===== config.mk =====
export PLATFORM = ihp-sg13g2
export DESIGN_NAME = alu_result_serializer
export DESIGN_NICKNAME = d
export VERILOG_FILES = /design/src/rtl/alu_stream_pkg.sv /design/src/rtl/alu_result_fifo.sv /design/src/rtl/alu_result_serializer.sv
export SDC_FILE = /design/constraint.sdc
export NUM_CORES = 1
export LEC_CHECK = 0
export BUFFER_PORTS_ARGS = -buffer_cell sg13g2_buf_2
export CORE_UTILIZATION = 45
export CTS_CLUSTER_DIAMETER = 50
export DETAILED_ROUTE_END_ITERATION = 16
export HOLD_SLACK_MARGIN = 0.06
export PLACE_DENSITY_LB_ADDON = 0.2
export RECOVER_POWER = 50
export SYNTH_ARGS = -nofsm -noshare
export SYNTH_HDL_FRONTEND = slang
export SYNTH_SLANG_ARGS = --single-unit

===== constraint.sdc =====
create_clock -name clk -period 1.1 [get_ports clk]
set_input_delay 0.055 -clock clk [delete_from_list [all_inputs] [get_ports clk]]
set_output_delay 0.055 -clock clk [all_outputs]
set_load 0.05 [all_outputs]

===== src/rtl/alu_stream_pkg.sv =====
// alu_stream_pkg: shared types and constants for the ALU result serializer.
//   BEATS        beats per result packet
//   alu_result_t result record for the default bank (WIDTH=4, N_ALU=4)
//   ser_state_t  serializer FSM states
//   is_onehot3   flag-vector sanity check
package alu_stream_pkg;

    localparam int unsigned BEATS     = 8;
    localparam int unsigned BEAT_W    = 3;
    localparam int unsigned DEF_CHUNK = 16;

    typedef struct packed {
        logic [2:0]                   select;
        logic [2:0]                   flags;
        logic                         carry;
        logic [BEATS*DEF_CHUNK-1:0]   data;
    } alu_result_t;

    typedef enum logic {
        IDLE,
        STREAM
    } ser_state_t;

    // {a_greater, a_equal, a_less} must have exactly one bit set.
    function automatic logic is_onehot3(input logic [2:0] f);
        return (f == 3'b001) || (f == 3'b010) || (f == 3'b100);
    endfunction

endpackage


===== src/rtl/alu_result_fifo.sv =====
// alu_result_fifo: DEPTH-entry synchronous FIFO holding whole ALU result records.
// Ports:
//   clk, arst        clock, synchronous active-high reset
//   push, wdata      write strobe (caller guarantees !full) and record
//   pop              read strobe (caller guarantees !empty)
//   full, empty      status from the registered count
//   count            occupancy 0..DEPTH
//   head             record at the read pointer
module alu_result_fifo #(
    parameter int unsigned DW    = 8,
    parameter int unsigned DEPTH = 4
) (
    input  logic                     clk,
    input  logic                     arst,
    input  logic                     push,
    input  logic [DW-1:0]            wdata,
    input  logic                     pop,
    output logic                     full,
    output logic                     empty,
    output logic [$clog2(DEPTH):0]   count,
    output logic [DW-1:0]            head
);

    localparam int unsigned PW = $clog2(DEPTH);
    localparam int unsigned CW = PW + 1;

    logic [DW-1:0] mem [DEPTH];
    logic [PW-1:0] wr_ptr_q, rd_ptr_q;
    logic [CW-1:0] count_q;

    // Storage is not reset; only the head slot is ever observed and only while non-empty.
    always_ff @(posedge clk) begin
        if (push) begin
            mem[wr_ptr_q] <= wdata;
        end
    end

    // Pointers wrap naturally since DEPTH is a power of two.
    always_ff @(posedge clk) begin
        if (arst) begin
            wr_ptr_q <= '0;
            rd_ptr_q <= '0;
            count_q  <= '0;
        end else begin
            if (push) begin
                wr_ptr_q <= wr_ptr_q + 1'b1;
            end
            if (pop) begin
                rd_ptr_q <= rd_ptr_q + 1'b1;
            end
            unique case ({push, pop})
                2'b10:   count_q <= count_q + 1'b1;
                2'b01:   count_q <= count_q - 1'b1;
                default: count_q <= count_q;
            endcase
        end
    end

    assign full  = (count_q == CW'(DEPTH));
    assign empty = (count_q == '0);
    assign count = count_q;
    assign head  = mem[rd_ptr_q];

endmodule


===== src/rtl/alu_result_serializer.sv =====
// alu_result_serializer: queues ALU bank results and streams each one as 8 beats of
// WIDTH*N_ALU bits over a valid/ready link.
// Ports:
//   clk, arst                 clock, synchronous active-high reset
//   in_valid / in_ready       result handshake (in_ready = FIFO not full)
//   in_out, in_carry,
//   in_flags, in_select       result payload
//   out_valid / out_ready     beat handshake
//   out_data, out_beat,
//   out_last, out_side        current beat slice, index, last marker, packet sideband
//   pkt_cnt                   packets fully sent (wraps)
//   flag_err                  sticky: a pushed result had non-one-hot flags
module alu_result_serializer
    import alu_stream_pkg::*;
#(
    parameter int unsigned WIDTH = 4,
    parameter int unsigned N_ALU = 4,
    parameter int unsigned DEPTH = 4
) (
    input  logic                             clk,
    input  logic                             arst,
    input  logic                             in_valid,
    output logic                             in_ready,
    input  logic [BEATS*WIDTH*N_ALU-1:0]     in_out,
    input  logic                             in_carry,
    input  logic [2:0]                       in_flags,
    input  logic [2:0]                       in_select,
    output logic                             out_valid,
    input  logic                             out_ready,
    output logic [WIDTH*N_ALU-1:0]           out_data,
    output logic [2:0]                       out_beat,
    output logic                             out_last,
    output logic [6:0]                       out_side,
    output logic [7:0]                       pkt_cnt,
    output logic                             flag_err
);

    localparam int unsigned CHUNK = WIDTH * N_ALU;
    localparam int unsigned CW    = $clog2(DEPTH) + 1;

    // Same layout as alu_result_t, but sized from this instance's parameters.
    typedef struct packed {
        logic [2:0]             select;
        logic [2:0]             flags;
        logic                   carry;
        logic [BEATS*CHUNK-1:0] data;
    } entry_t;

    entry_t        wr_entry, head;
    logic          full, empty;
    logic [CW-1:0] count;
    logic          push, pop, fire;

    ser_state_t        state_q, state_d;
    logic [BEAT_W-1:0] beat_q, beat_d;
    logic [7:0]        pkt_cnt_q, pkt_cnt_d;
    logic              flag_err_q, flag_err_d;

    assign wr_entry = '{select: in_select, flags: in_flags, carry: in_carry, data: in_out};

    alu_result_fifo #(
        .DW    ($bits(entry_t)),
        .DEPTH (DEPTH)
    ) u_fifo (
        .clk   (clk),
        .arst  (arst),
        .push  (push),
        .wdata (wr_entry),
        .pop   (pop),
        .full  (full),
        .empty (empty),
        .count (count),
        .head  (head)
    );

    // in_ready uses only the registered count: a full FIFO refuses even while popping.
    assign in_ready = !full;
    assign push     = in_valid && in_ready;
    assign fire     = (state_q == STREAM) && out_ready;
    assign pop      = fire && (beat_q == BEAT_W'(BEATS - 1));

    always_comb begin
        state_d    = state_q;
        beat_d     = beat_q;
        pkt_cnt_d  = pkt_cnt_q;
        flag_err_d = flag_err_q;

        if (push && !is_onehot3(in_flags)) begin
            flag_err_d = 1'b1;
        end

        unique case (state_q)
            IDLE: begin
                // Looking at the push directly gives beat 0 the cycle after the push.
                if (!empty || push) begin
                    state_d = STREAM;
                end
            end
            STREAM: begin
                if (fire) begin
                    beat_d = beat_q + 1'b1;  // 7 wraps to 0
                end
                if (pop) begin
                    pkt_cnt_d = pkt_cnt_q + 8'd1;
                    // Something remains after this pop if another entry was queued or one
                    // arrives this very cycle.
                    if (!((count > CW'(1)) || push)) begin
                        state_d = IDLE;
                    end
                end
            end
            default: state_d = IDLE;
        endcase
    end

    always_ff @(posedge clk) begin
        if (arst) begin
            state_q    <= IDLE;
            beat_q     <= '0;
            pkt_cnt_q  <= '0;
            flag_err_q <= 1'b0;
        end else begin
            state_q    <= state_d;
            beat_q     <= beat_d;
            pkt_cnt_q  <= pkt_cnt_d;
            flag_err_q <= flag_err_d;
        end
    end

    // Outputs come from the head entry only, and are zeroed while idle.
    always_comb begin
        out_valid = (state_q == STREAM);
        out_beat  = beat_q;
        out_last  = out_valid && (beat_q == BEAT_W'(BEATS - 1));
        out_data  = '0;
        out_side  = '0;
        if (out_valid) begin
            out_data = head.data[int'(beat_q)*CHUNK +: CHUNK];
            out_side = {head.select, head.flags, head.carry};
        end
    end

    assign pkt_cnt  = pkt_cnt_q;
    assign flag_err = flag_err_q;

endmodule


==> metrics.md, run 1 <==
| Metric | Value |
|---|---|
| HPWL Detailed | between 70 and 80 mm |
| Starting DRT DRC Count | 692 |
| Worst stage delay on the critical path | 190 ps |
| First drt pass iteration count | 4 |
| Peak supply drop | between 15000 and 20000 uV |
| Final WL | 102 mm |
| CP Class | reg -> out |
| Top FF cell, synth | dfrbpq_1 |
| Ratio of cells with drive above 1 in the final layout | 22.5% |
| Setup ws final | -760 ps |
| Port bufs | 176 |
| Hold path start | in_valid |
| Syn avg cell area | 27.5 um2 |
| Ant. Diodes | 0 |
| Vias in the first global route | slightly below 20000 |
| Crit path arrival time | about 1800 ps |
| CTS Buf Count | 115 |
| Die Ht | 365 um |
| Area growth syn-to-layout | 48.3% |
| Max-slew headroom | 86.4% |
| Synth Instances | roughly 1800 |
| DR vias/cell | around 5.4 |
| Residual DRC | 0 |
| Worst path cell trace | buf_8, buf_8, buf_16, buf_16, mux2_1, o21ai_1, nor3_2, buf_2, nor2_2, a221oi_1, buf_2, buf_8 |
| Commonest non-fill, non-tap cell in the layout | mux2_1 |
| Final ANT Viol Nets | 0 |
| Max-fanout violation count | 1 |
| Starting Density | about 46% |
| Top cell type's share of synthesized area | 56.2% |
| Worst Skew | 8.27 ps |
| Worst-Margin Slew | 342 ps |
| Boundary pin count | 177 |
| Most frequent cells in the layout | 627 x mux2_1, 562 x tiehi, 555 x dfrbpq_1 |
| Net count, final | ~3300 |
| Clock Sinks | 562 |
| Total Neg Setup Slack | -151680 ps |
| Setup-failing EPs final | slightly below 600 |
| Buffers from clock root to sink, at most | 3 |
| Peak Freq | 0.538 GHz |
| Worst r2r src | u_fifo.count[0] |
| Final Non-Filler Cells | 3266 |
| Outcome | complete, but fails checks |
| Crit share post-route | 169% |
| CTS clk-pin slew, worst paths | 20 ps |
| Max Slew Vio Count | 0 |
| TritonCTS clock tree | done |
| Top cell type by total area after synthesis | dfrbpq_1 |
| Buffers & Inverters on Critical Path | 7 |
| Distinct cells, synth | 37 |
| FF+latch count, synth | between 500 and 600 |
| Root Buffer | buf_16 |
| Die area | 133000 um2 |
| GRT Total Usage | under 10% |
| Routability Congestion | about 0.5 |
| Crit path max-delay cell type | dfrbpq_2 |
| Synth area leaders | dfrbpq_1 56%, mux2_1 23%, mux4_1 7.2% |
| Placed Instances | between 2000 and 3000 |
| Req. time, crit path | 1040 ps |
| Violated checks | max-fanout violations, negative setup slack |
| Critical Path Sink Type | primary output |
| First-pass GRT wire length | 151 mm |
| N_taps | 0 |
| RSZ-0062 raised after global routing | true |
| Die width | 365 um |
| Seq/Total Area, Yosys | 56.2% |
| MaxCap Viol Count | 0 |
| Synth Cell Area | between 40000 and 50000 um2 |
| Type of the tightest min-delay check | in -> reg |
| Core Region | 107000 um2 |
| Largest net degree at the start of global routing | 17 |
| Grt ovf | 0 |
| Top Family by Delay on Critical Path | buffers and inverters |
| Final critical-path required period | 1860 ps |
| WL per Instance | 31.4 um |
| Initial antenna violation count | 3 |
| Placement Rows | 86 |
| Fin. Hold Viols | 0 |
| Leakage | 2980 nW |
| Hold Worst Slack | 202 ps |
| Vias | around 18000 |
| Max H-tree Level | 4 |
| P per Cell Area | 990 nW/um2 |
| Crit path top cell by count | buf_8 |
| Crit start category | register |
| Yosys warning count | 1 |
| Worst-Skew Late Latency | 350 ps |
| CP Max Fanout | 5 |
-- cell type report --
type                            instances  area, um2
Tie cell                              562       4080
Multi-Input combinational cell       1062      18500
Timing Repair Buffer                  871      15500
Inverter                                6       32.7
Clock inverter                         47        325
Fill cell                            4360      34400
Clock buffer                          156       6660
Sequential cell                       562      27500
-- registers in the layout, indices dropped and copies added, names as in the netlist, named ones only --
| register | cells |
|---|---|
| flag_err | 1 |
| out_beat | 3 |
| out_valid | 1 |
| pkt_cnt | 8 |
| u_fifo.count | 3 |
| u_fifo.mem | 540 |
| u_fifo.rd_ptr_q | 2 |
| u_fifo.wr_ptr_q | 2 |
-- Yosys cell counts (17+ instances only) --
library cell  number
buf_8             66
nor3_1            20
buf_4             18
nand2b_1          34
o21ai_1           31
and2_1            17
buf_16            23
mux4_1            92
a21oi_1           32
mux2_1           634
dfrbpq_1         562
nand2_1           23
nor2b_1           19
buf_2             28
a221oi_1          22
nor2_1            73
-- routing by layer --
layer	up-vias	routed length, um	part of all wire (%)	GRT usage [%]
Metal1	9427	-	-	-
Metal2	8142	54700	53	23.3
Metal3	188	46400	45	16.6
Metal4	6	1420	1.4	0.158
Metal5	-	36	0.035	0
-- tightest hold or removal path, cell delays in order --
cell     delay [ps]
buf_2            60
inv_1            30
a21oi_1         110
buf_1           150
a21oi_1          80
nor2_1           30
-- through the flow --
stage                     util [%]  worst slack (ps)  total power [W]  cell area (um2)
after floorplan                  -              -361           0.0406            53300
after CTS                     66.0              -862           0.0717            70700
after detailed placement      53.7              -824           0.0433            57400
final                         67.9              -760           0.0719            72600
after global routing          67.9              -932           0.0739            72600
after global placement        53.6              -601           0.0430            57400
-- logic make-up (layout without fill, tap and decap cells) --
family / after synthesis / count (layout) / synth area share [%]
other: 1 / 562 / 0.0148
xor gates and xnor gates: 16 / 16 / 0.474
DFF: 562 / 562 / 56.2
AOI/OAI and AO/OA: 88 / 88 / 1.90
and+or+nand+nor: 232 / 232 / 4.14
muxes: 726 / 726 / 30.6
buffers and inverters: 154 / 1080 / 6.62
-- where the power goes --
| group | switching (W) | internal [W] |
|---|---|---|
| logic | 0.00298 | 0.00558 |
| registers | 0.00177 | 0.0342 |
| clock network | 0.00787 | 0.0195 |
-- worst paths after layout --
kind | slack [ps] | depth (start not counted) | endpoint
worst min-delay path | 200 | 6 | flag_err
worst min register to register | 280 | 2 | flag_err
worst max-delay path | -760 | 12 | out_data[2]
worst max register to register | -320 | 8 | u_fifo.mem[2][118]
-- repair_timing --
| item | CTS | global route |
|---|---|---|
| endpoints found under the hold margin | 558 | 0 |
| resized for setup | 306 | 170 |
| hold buffers | 138 | 0 |
| pin swaps | 34 | 37 |
| endpoints found under the setup margin | 523 | 575 |
| setup buffers | 52 | 47 |
Power figures use the tool's default switching activity.
==> run 2: changes to the inputs <==
PLACE_DENSITY = 0.66   (was not set)
PLACE_DENSITY_LB_ADDON = not set   (was 0.2)
clock period = 2.3 ns   (was 1.1 ns; I/O delays follow)
==> run 2 against run 1 <==
Compared with the run above: the flow finishes with violations (max-fanout violations); combinational power decreased by 63%; sequential power decreased by 52%; first-iteration DRC count decreased by 11%; setup slack improved by 920 ps; die area unchanged; count of clock-buffer cells in the layout decreased by 26; worst hold slack improved by 110 ps; via count decreased by 7.5%; sequential cell count unchanged; cell area decreased by 15%; critical path depth decreased by 6; largest cell class unchanged; largest power group unchanged; highest routed layer unchanged.
==> metrics.md, run 2 (same netlist as run 1, synthesis figures left out) <==
| Metric | Value |
|---|---|
| Outcome | complete, but fails checks |
| Violated checks | max-fanout violations |
| Routed wl Metal4 | 981 um |
| Most frequent cells in the layout | 634 x mux2_1, 562 x tiehi, 561 x dfrbpq_1 |
| Final ANT Viol Nets | 0 |
| DR vias/cell | 5.69 |
| Area growth syn-to-layout | 25.9% |
| Max Slew Vio Count | 0 |
| Setup-failing EPs final | 0 |
| Final WL | about 95 mm |
| Die width | 365 um |
| Leakage | 3360 nW |
| Max reg flops | 540 |
| Buffers & Inverters on Critical Path | 2 |
| Fillcell total | 5220 |
| Type of the tightest min-delay check | reg -> reg |
| Port bufs | 176 |
| Placement Rows | 86 |
| Root Buffer | buf_16 |
| Worst-Skew Late Latency | 350 ps |
| WL per Instance | around 33 um |
| Commonest non-fill, non-tap cell in the layout | mux2_1 |
| Most flop-heavy register | u_fifo.mem |
| CP Class | reg -> out |
| TritonCTS clock tree | done |
| Metal2 wire length | 49.5 mm |
| Crit path arrival time | 2030 ps |
| Crit start category | register |
| Max-fanout violation count | 1 |
| GRT Total Usage | 9.24% |
| Ratio of cells with drive above 1 in the final layout | 14.1% |
| Max-slew headroom | between 80% and 90% |
| Clock Sinks | 562 |
| First drt pass iteration count | 4 |
| Hold Worst Slack | 314 ps |
| Final Non-Filler Cells | 2887 |
| Req. time, crit path | roughly 2200 ps |
| Worst-Margin Slew | 422 ps |
| Initial antenna violation count | 1 |
| Buffers from clock root to sink, at most | 3 |
| Ant. Diodes | 0 |
| Top Family by Delay on Critical Path | simple AND/OR/NAND/NOR gates |
| Max H-tree Level | 4 |
| Metal3 WL | 44.1 mm |
| CTS Buf Count | roughly 110 |
| Footprint of the multi-input gates | 18300 um2 |
| Starting DRT DRC Count | 615 |
| Worst path cell trace | nor2b_1, nor2b_1, buf_1, a221oi_1, a221oi_1, buf_2 |
| Boundary pin count | roughly 180 |
| Net count, final | ~3000 |
| Vias in the first global route | 18500 |
| Peak supply drop | 5250 uV |
| P per Cell Area | 516 nW/um2 |
| First-pass GRT wire length | 141 mm |
| Core Region | 107000 um2 |
| Largest net degree at the start of global routing | 17 |
| RSZ-0062 raised after global routing | true |
| Worst stage delay on the critical path | ~310 ps |
| HPWL Detailed | between 70 and 80 mm |
| Die Ht | 365 um |
| Register area | about 28000 um2 |
| CTS clk-pin slew, worst paths | 20 ps |
| Fin. Hold Viols | 0 |
| Peak Freq | approximately 0.47 GHz |
| Grt ovf | 0 |
| Placed Instances | 2570 |
| Crit path max-delay cell type | a221oi_1 |
| CP Max Fanout | 7 |
| Worst Skew | 14.0 ps |
| Critical Path Sink Type | primary output |
| MaxCap Viol Count | 0 |
| Routability Congestion | 0.503 |
| Crit share post-route | 93.2% |
| Final core occ | about 58% |
| Starting Density | 45.8% |
| Residual DRC | 0 |
| Final critical-path required period | roughly 2100 ps |
| Die area | 133000 um2 |
| Vias | 16400 |
| N_taps | 0 |
## run 2: cell count changes in the layout (fill, tap and decap cells not counted), moves of 7 or more
| cell | change |
|---|---|
| inv_4 | +7 |
| buf_8 | -92 |
| nor2_2 | -13 |
| nor2_1 | +13 |
| mux2_1 | +7 |
| mux2_2 | -7 |
| buf_16 | -171 |
| buf_1 | -94 |
| buf_2 | -20 |
## run 2: worst paths after layout
kind | from | to | slack [ps] | cells past startpoint
worst max-delay path | out_beat[0] | out_data[7] | 160 | 6
worst min-delay path | u_fifo.mem[2][18] | u_fifo.mem[2][18] | 310 | 1
worst max register to register | u_fifo.count[0] | u_fifo.mem[1][30] | 210 | 7
worst min register to register | u_fifo.mem[2][18] | u_fifo.mem[2][18] | 310 | 1
## run 2: final cells by class
| type | count | area share (%) |
|---|---|---|
| Clock buffer | 130 | 9.14 |
| Clock inverter | 48 | 0.591 |
| Inverter | 6 | 0.0530 |
| Multi-Input combinational cell | 1062 | 29.7 |
| Sequential cell | 562 | 44.7 |
| Tie cell | 562 | 6.62 |
| Timing Repair Buffer | 517 | 9.28 |
## run 2: per-stage QoR
step	power [W]	instance area, um2	setup WS, ps	TNS, ps
6_report	0.0318	61700	156	0
3_3_place_gp	0.0201	53200	318	0
5_1_grt	0.0327	61700	-56.5	-175
2_1_floorplan	0.0194	53000	691	0
3_5_place_dp	0.0202	53200	294	0
4_1_cts	0.0319	61500	21.2	0
## run 2: repair_timing
item,in CTS,in global routing
endpoints found under the setup margin,13,16
hold endpoints to repair,547,0
resized for setup,20,39
pin swaps,3,8
hold buffers,139,0
setup buffers,0,0
## run 2: layer usage
metal / GRT usage [%] / vias up / part of all wire (%)
Metal5: 0 / - / 0.015
Metal4: 0.104 / 2 / 1.0
Metal3: 15.8 / 136 / 47
Metal2: 21.5 / 7642 / 52
Metal1: - / 8643 / -
## run 2: worst register-to-register path, stage by stage, from the launching register on
cell and delay, ps:
dfrbpq_1 230, nor2_1 150, a21oi_1 290, nand2_2 100
or2_1 350, buf_1 320, buf_1 310, mux2_1 230
## run 2: power breakdown
part | switching, W | total [W] | internal (W)
Combinational | 0.00118 | 0.00313 | 0.00195
Clock | 0.00353 | 0.0115 | 0.00793
Sequential | 0.000850 | 0.0172 | 0.0164
Total | 0.00556 | 0.0318 | 0.0262
==> run 3: changes to the inputs <==
SYNTH_HIERARCHICAL = 1   (was not set)
==> run 3 against run 2 <==
Compared with the run above: critical path type unchanged; via count decreased by 8.3%; utilization increased by 0.93 points; count of clock-buffer cells in the layout grew 3; critical path depth increased by 1; largest power group unchanged; largest cell class unchanged; sequential power grew 8%; the run still ends with max-fanout violations unresolved; fmax fell by 1.6%; power is 6.5% higher; first-iteration DRC count down 30%; sequential cell count unchanged.
==> metrics.md, run 3 <==
| Metric | Value |
|---|---|
| Outcome | complete, but fails checks |
| Violated checks | max-fanout violations |
| Post-CTS Setup Bufs | 0 |
| Metal2 usage | 20.8% |
| Commonest non-fill, non-tap cell in the layout | mux2_1 |
| Buffers from clock root to sink, at most | 3 |
| Grt ovf | 0 |
| Net count, final | 2769 |
| GRT Metal4 Usage | 0% |
| Vias in the first global route | 17500 |
| Die area | 129000 um2 |
| Placement Rows | 85 |
| Hold Worst Slack | 226 ps |
| Worst-Skew Late Latency | 360 ps |
| Vias | 15100 |
| Die Ht | 360 um |
| N_taps | 0 |
| Routability Congestion | 0.493 |
| Max-fanout violation count | 1 |
| Synth Instances | 1576 |
| Worst Skew | about 21 ps |
| Most frequent cell after synthesis | mux2_1 |
| Residual DRC | 0 |
| Worst r2r src | u_fifo/count[1] |
| Routed wl Metal4 | 534 um |
| Req. time, crit path | ~2200 ps |
| Ant. Diodes | 0 |
| Core Region | 104000 um2 |
| Crit path arrival time | 2060 ps |
| Post-Place Cell Area | 52700 um2 |
| Post-route design area | 60900 um2 |
| GR Util Metal3 | 15.9% |
| First-pass GRT wire length | 134 mm |
| Largest net degree at the start of global routing | 17 |
| Final critical-path required period | 2180 ps |
| CP Class | reg -> out |
| Crit share post-route | 94.8% |
| Placed Instances | 2378 |
| Metal3 WL | 42.7 mm |
| Boundary pin count | about 180 |
| GRT Total Usage | 9.07% |
| Setup-failing EPs final | 0 |
| Distinct cells, synth | 33 |
| First drt pass iteration count | 4 |
| CP Max Fanout | 8 |
| Critical Path Sink Type | primary output |
| Top cells by count, synth | 581 x mux2_1, 562 x dfrbpq_1, 151 x mux4_1 |
| Peak supply drop | between 10000 and 15000 uV |
| Top cell type's share of synthesized area | 58.0% |
| Setup WS pre-CTS | 410 ps |
| Fin. Hold Viols | 0 |
| Type of the tightest min-delay check | in -> reg |
| HPWL Detailed | 68.1 mm |
| Die width | 360 um |
| Clock Sinks | 562 |
| RSZ-0062 raised after global routing | false |
| Seq/Total Area, Yosys | roughly three fifths |
| Setup ws final | 120 ps |
| Hold path start | in_valid |
| FF+latch count, synth | 562 |
| Final WL | roughly 90 mm |
| Crit path max-delay cell type | mux4_1 |
| Root Buffer | buf_16 |
| Starting Density | between 40% and 50% |
| Worst stage delay on the critical path | 290 ps |
| Buffers & Inverters on Critical Path | 3 |
| Initial antenna violation count | 1 |
| TritonCTS clock tree | done |
| Worst path cell trace | buf_8, buf_2, mux4_1, mux4_1, nor2b_1, nor3_1, buf_2 |
| Max Slew Vio Count | 0 |
| Crit start category | register |
| Port bufs | roughly 180 |
| Ratio of cells with drive above 1 in the final layout | 14.2% |
| Yosys warning count | 4 |
| P per Cell Area | 556 nW/um2 |
| Top Family by Delay on Critical Path | multiplexers |
| Starting DRT DRC Count | approximately 430 |
| Max reg flops | 540 |
| Top cell type by total area after synthesis | dfrbpq_1 |
| Max H-tree Level | 4 |
| Final Non-Filler Cells | 2698 |
| GRT busiest layer | Metal2 |
| Max-slew headroom | 84.5% |
| Most frequent cells in the layout | 581 x mux2_1, 562 x dfrbpq_1, 562 x tiehi |
| Leakage | around 3200 nW |
| Area growth syn-to-layout | 28.4% |
| CTS Buf Count | roughly 110 |
| WL per Instance | 33.2 um |
| Syn avg cell area | 30.1 um2 |
| DR vias/cell | about 5.6 |
| Total Neg Setup Slack | 0 ps |
| MaxCap Viol Count | 0 |
| Most flop-heavy register | u_fifo/mem |
| Worst-Margin Slew | 388 ps |
| Synth Cell Area | about 47000 um2 |
| Metal2 wire length | 46.4 mm |
| Top FF cell, synth | dfrbpq_1 |
| Final ANT Viol Nets | 0 |
| CTS clk-pin slew, worst paths | 20 ps |
| Synth area leaders | dfrbpq_1 58%, mux2_1 22%, mux4_1 12% |
| Peak Freq | 0.459 GHz |
## run 3: cell count changes after synthesis, moves of 22 or more
cell / delta
mux2_1: -53
a21oi_1: -30
nor2_1: -36
nand2b_1: -33
a221oi_1: -22
mux4_1: +59
## run 3: logic make-up (layout without fill, tap and decap cells)
| family | after synthesis | after routing | share of synthesized area, % |
|---|---|---|---|
| simple gates | 119 | 119 | 2.24 |
| xor+xnor | 10 | 10 | 0.306 |
| compound gates | 24 | 24 | 0.470 |
| mux | 732 | 732 | 34.3 |
| buf+inv | 127 | 689 | 4.59 |
| flops | 562 | 562 | 58.0 |
| other cells | 2 | 562 | 0.0306 |
## run 3: report_power, final
| group | total [W] | switching [W] | internal [W] |
|---|---|---|---|
| Clock | 0.0116 | 0.00355 | 0.00809 |
| Combinational | 0.00364 | 0.00125 | 0.00239 |
| Sequential | 0.0186 | 0.00112 | 0.0175 |
| Total | 0.0339 | 0.00592 | 0.0279 |
## run 3: worst reg2reg max path, stage delays in order (launching register included)
cell      delay (ps)
dfrbpq_1         220
nor2_1            80
and2_1            90
nor2b_1          240
nand2_1          160
nor2_2           230
buf_1            310
buf_8            170
buf_1            210
mux2_1           210
## run 3: worst paths after layout
path	endpoint	slack, ps	cells after the start
hold / removal	u_fifo/wr_ptr_q[1]	230	5
setup reg to reg	u_fifo/mem[1][34]	260	9
hold reg to reg	u_fifo/mem[0][26]	310	1
setup / recovery	out_data[10]	120	7
## run 3: timing repair
action	in CTS	in global routing
resized for setup	0	7
endpoints found under the hold margin	547	0
hold buffers	138	0
setup endpoints to repair	0	9
## run 3: routing by layer
metal,vias to the layer above,share of wire [%]
Metal2,6870,52
Metal4,2,0.60
Metal5,-,0.018
Metal3,65,48
Metal1,8116,-
## run 3: cell type report
cell class / instances / area (um2)
Sequential cell: 562 / 27500
Multi-Input combinational cell: 885 / 17700
Fill cell: 4970 / 43200
Inverter: 7 / 43.5
Timing Repair Buffer: 500 / 5430
Tie cell: 562 / 4080
Clock inverter: 49 / 376
Clock buffer: 133 / 5750
## run 3: per-stage QoR
stage | total power, W | utilization, %
after floorplan | 0.0211 | -
after global placement | 0.0220 | 50.7
after detailed placement | 0.0222 | 50.7
after CTS | 0.0340 | 58.7
after global routing | 0.0349 | 58.5
final | 0.0339 | 58.5
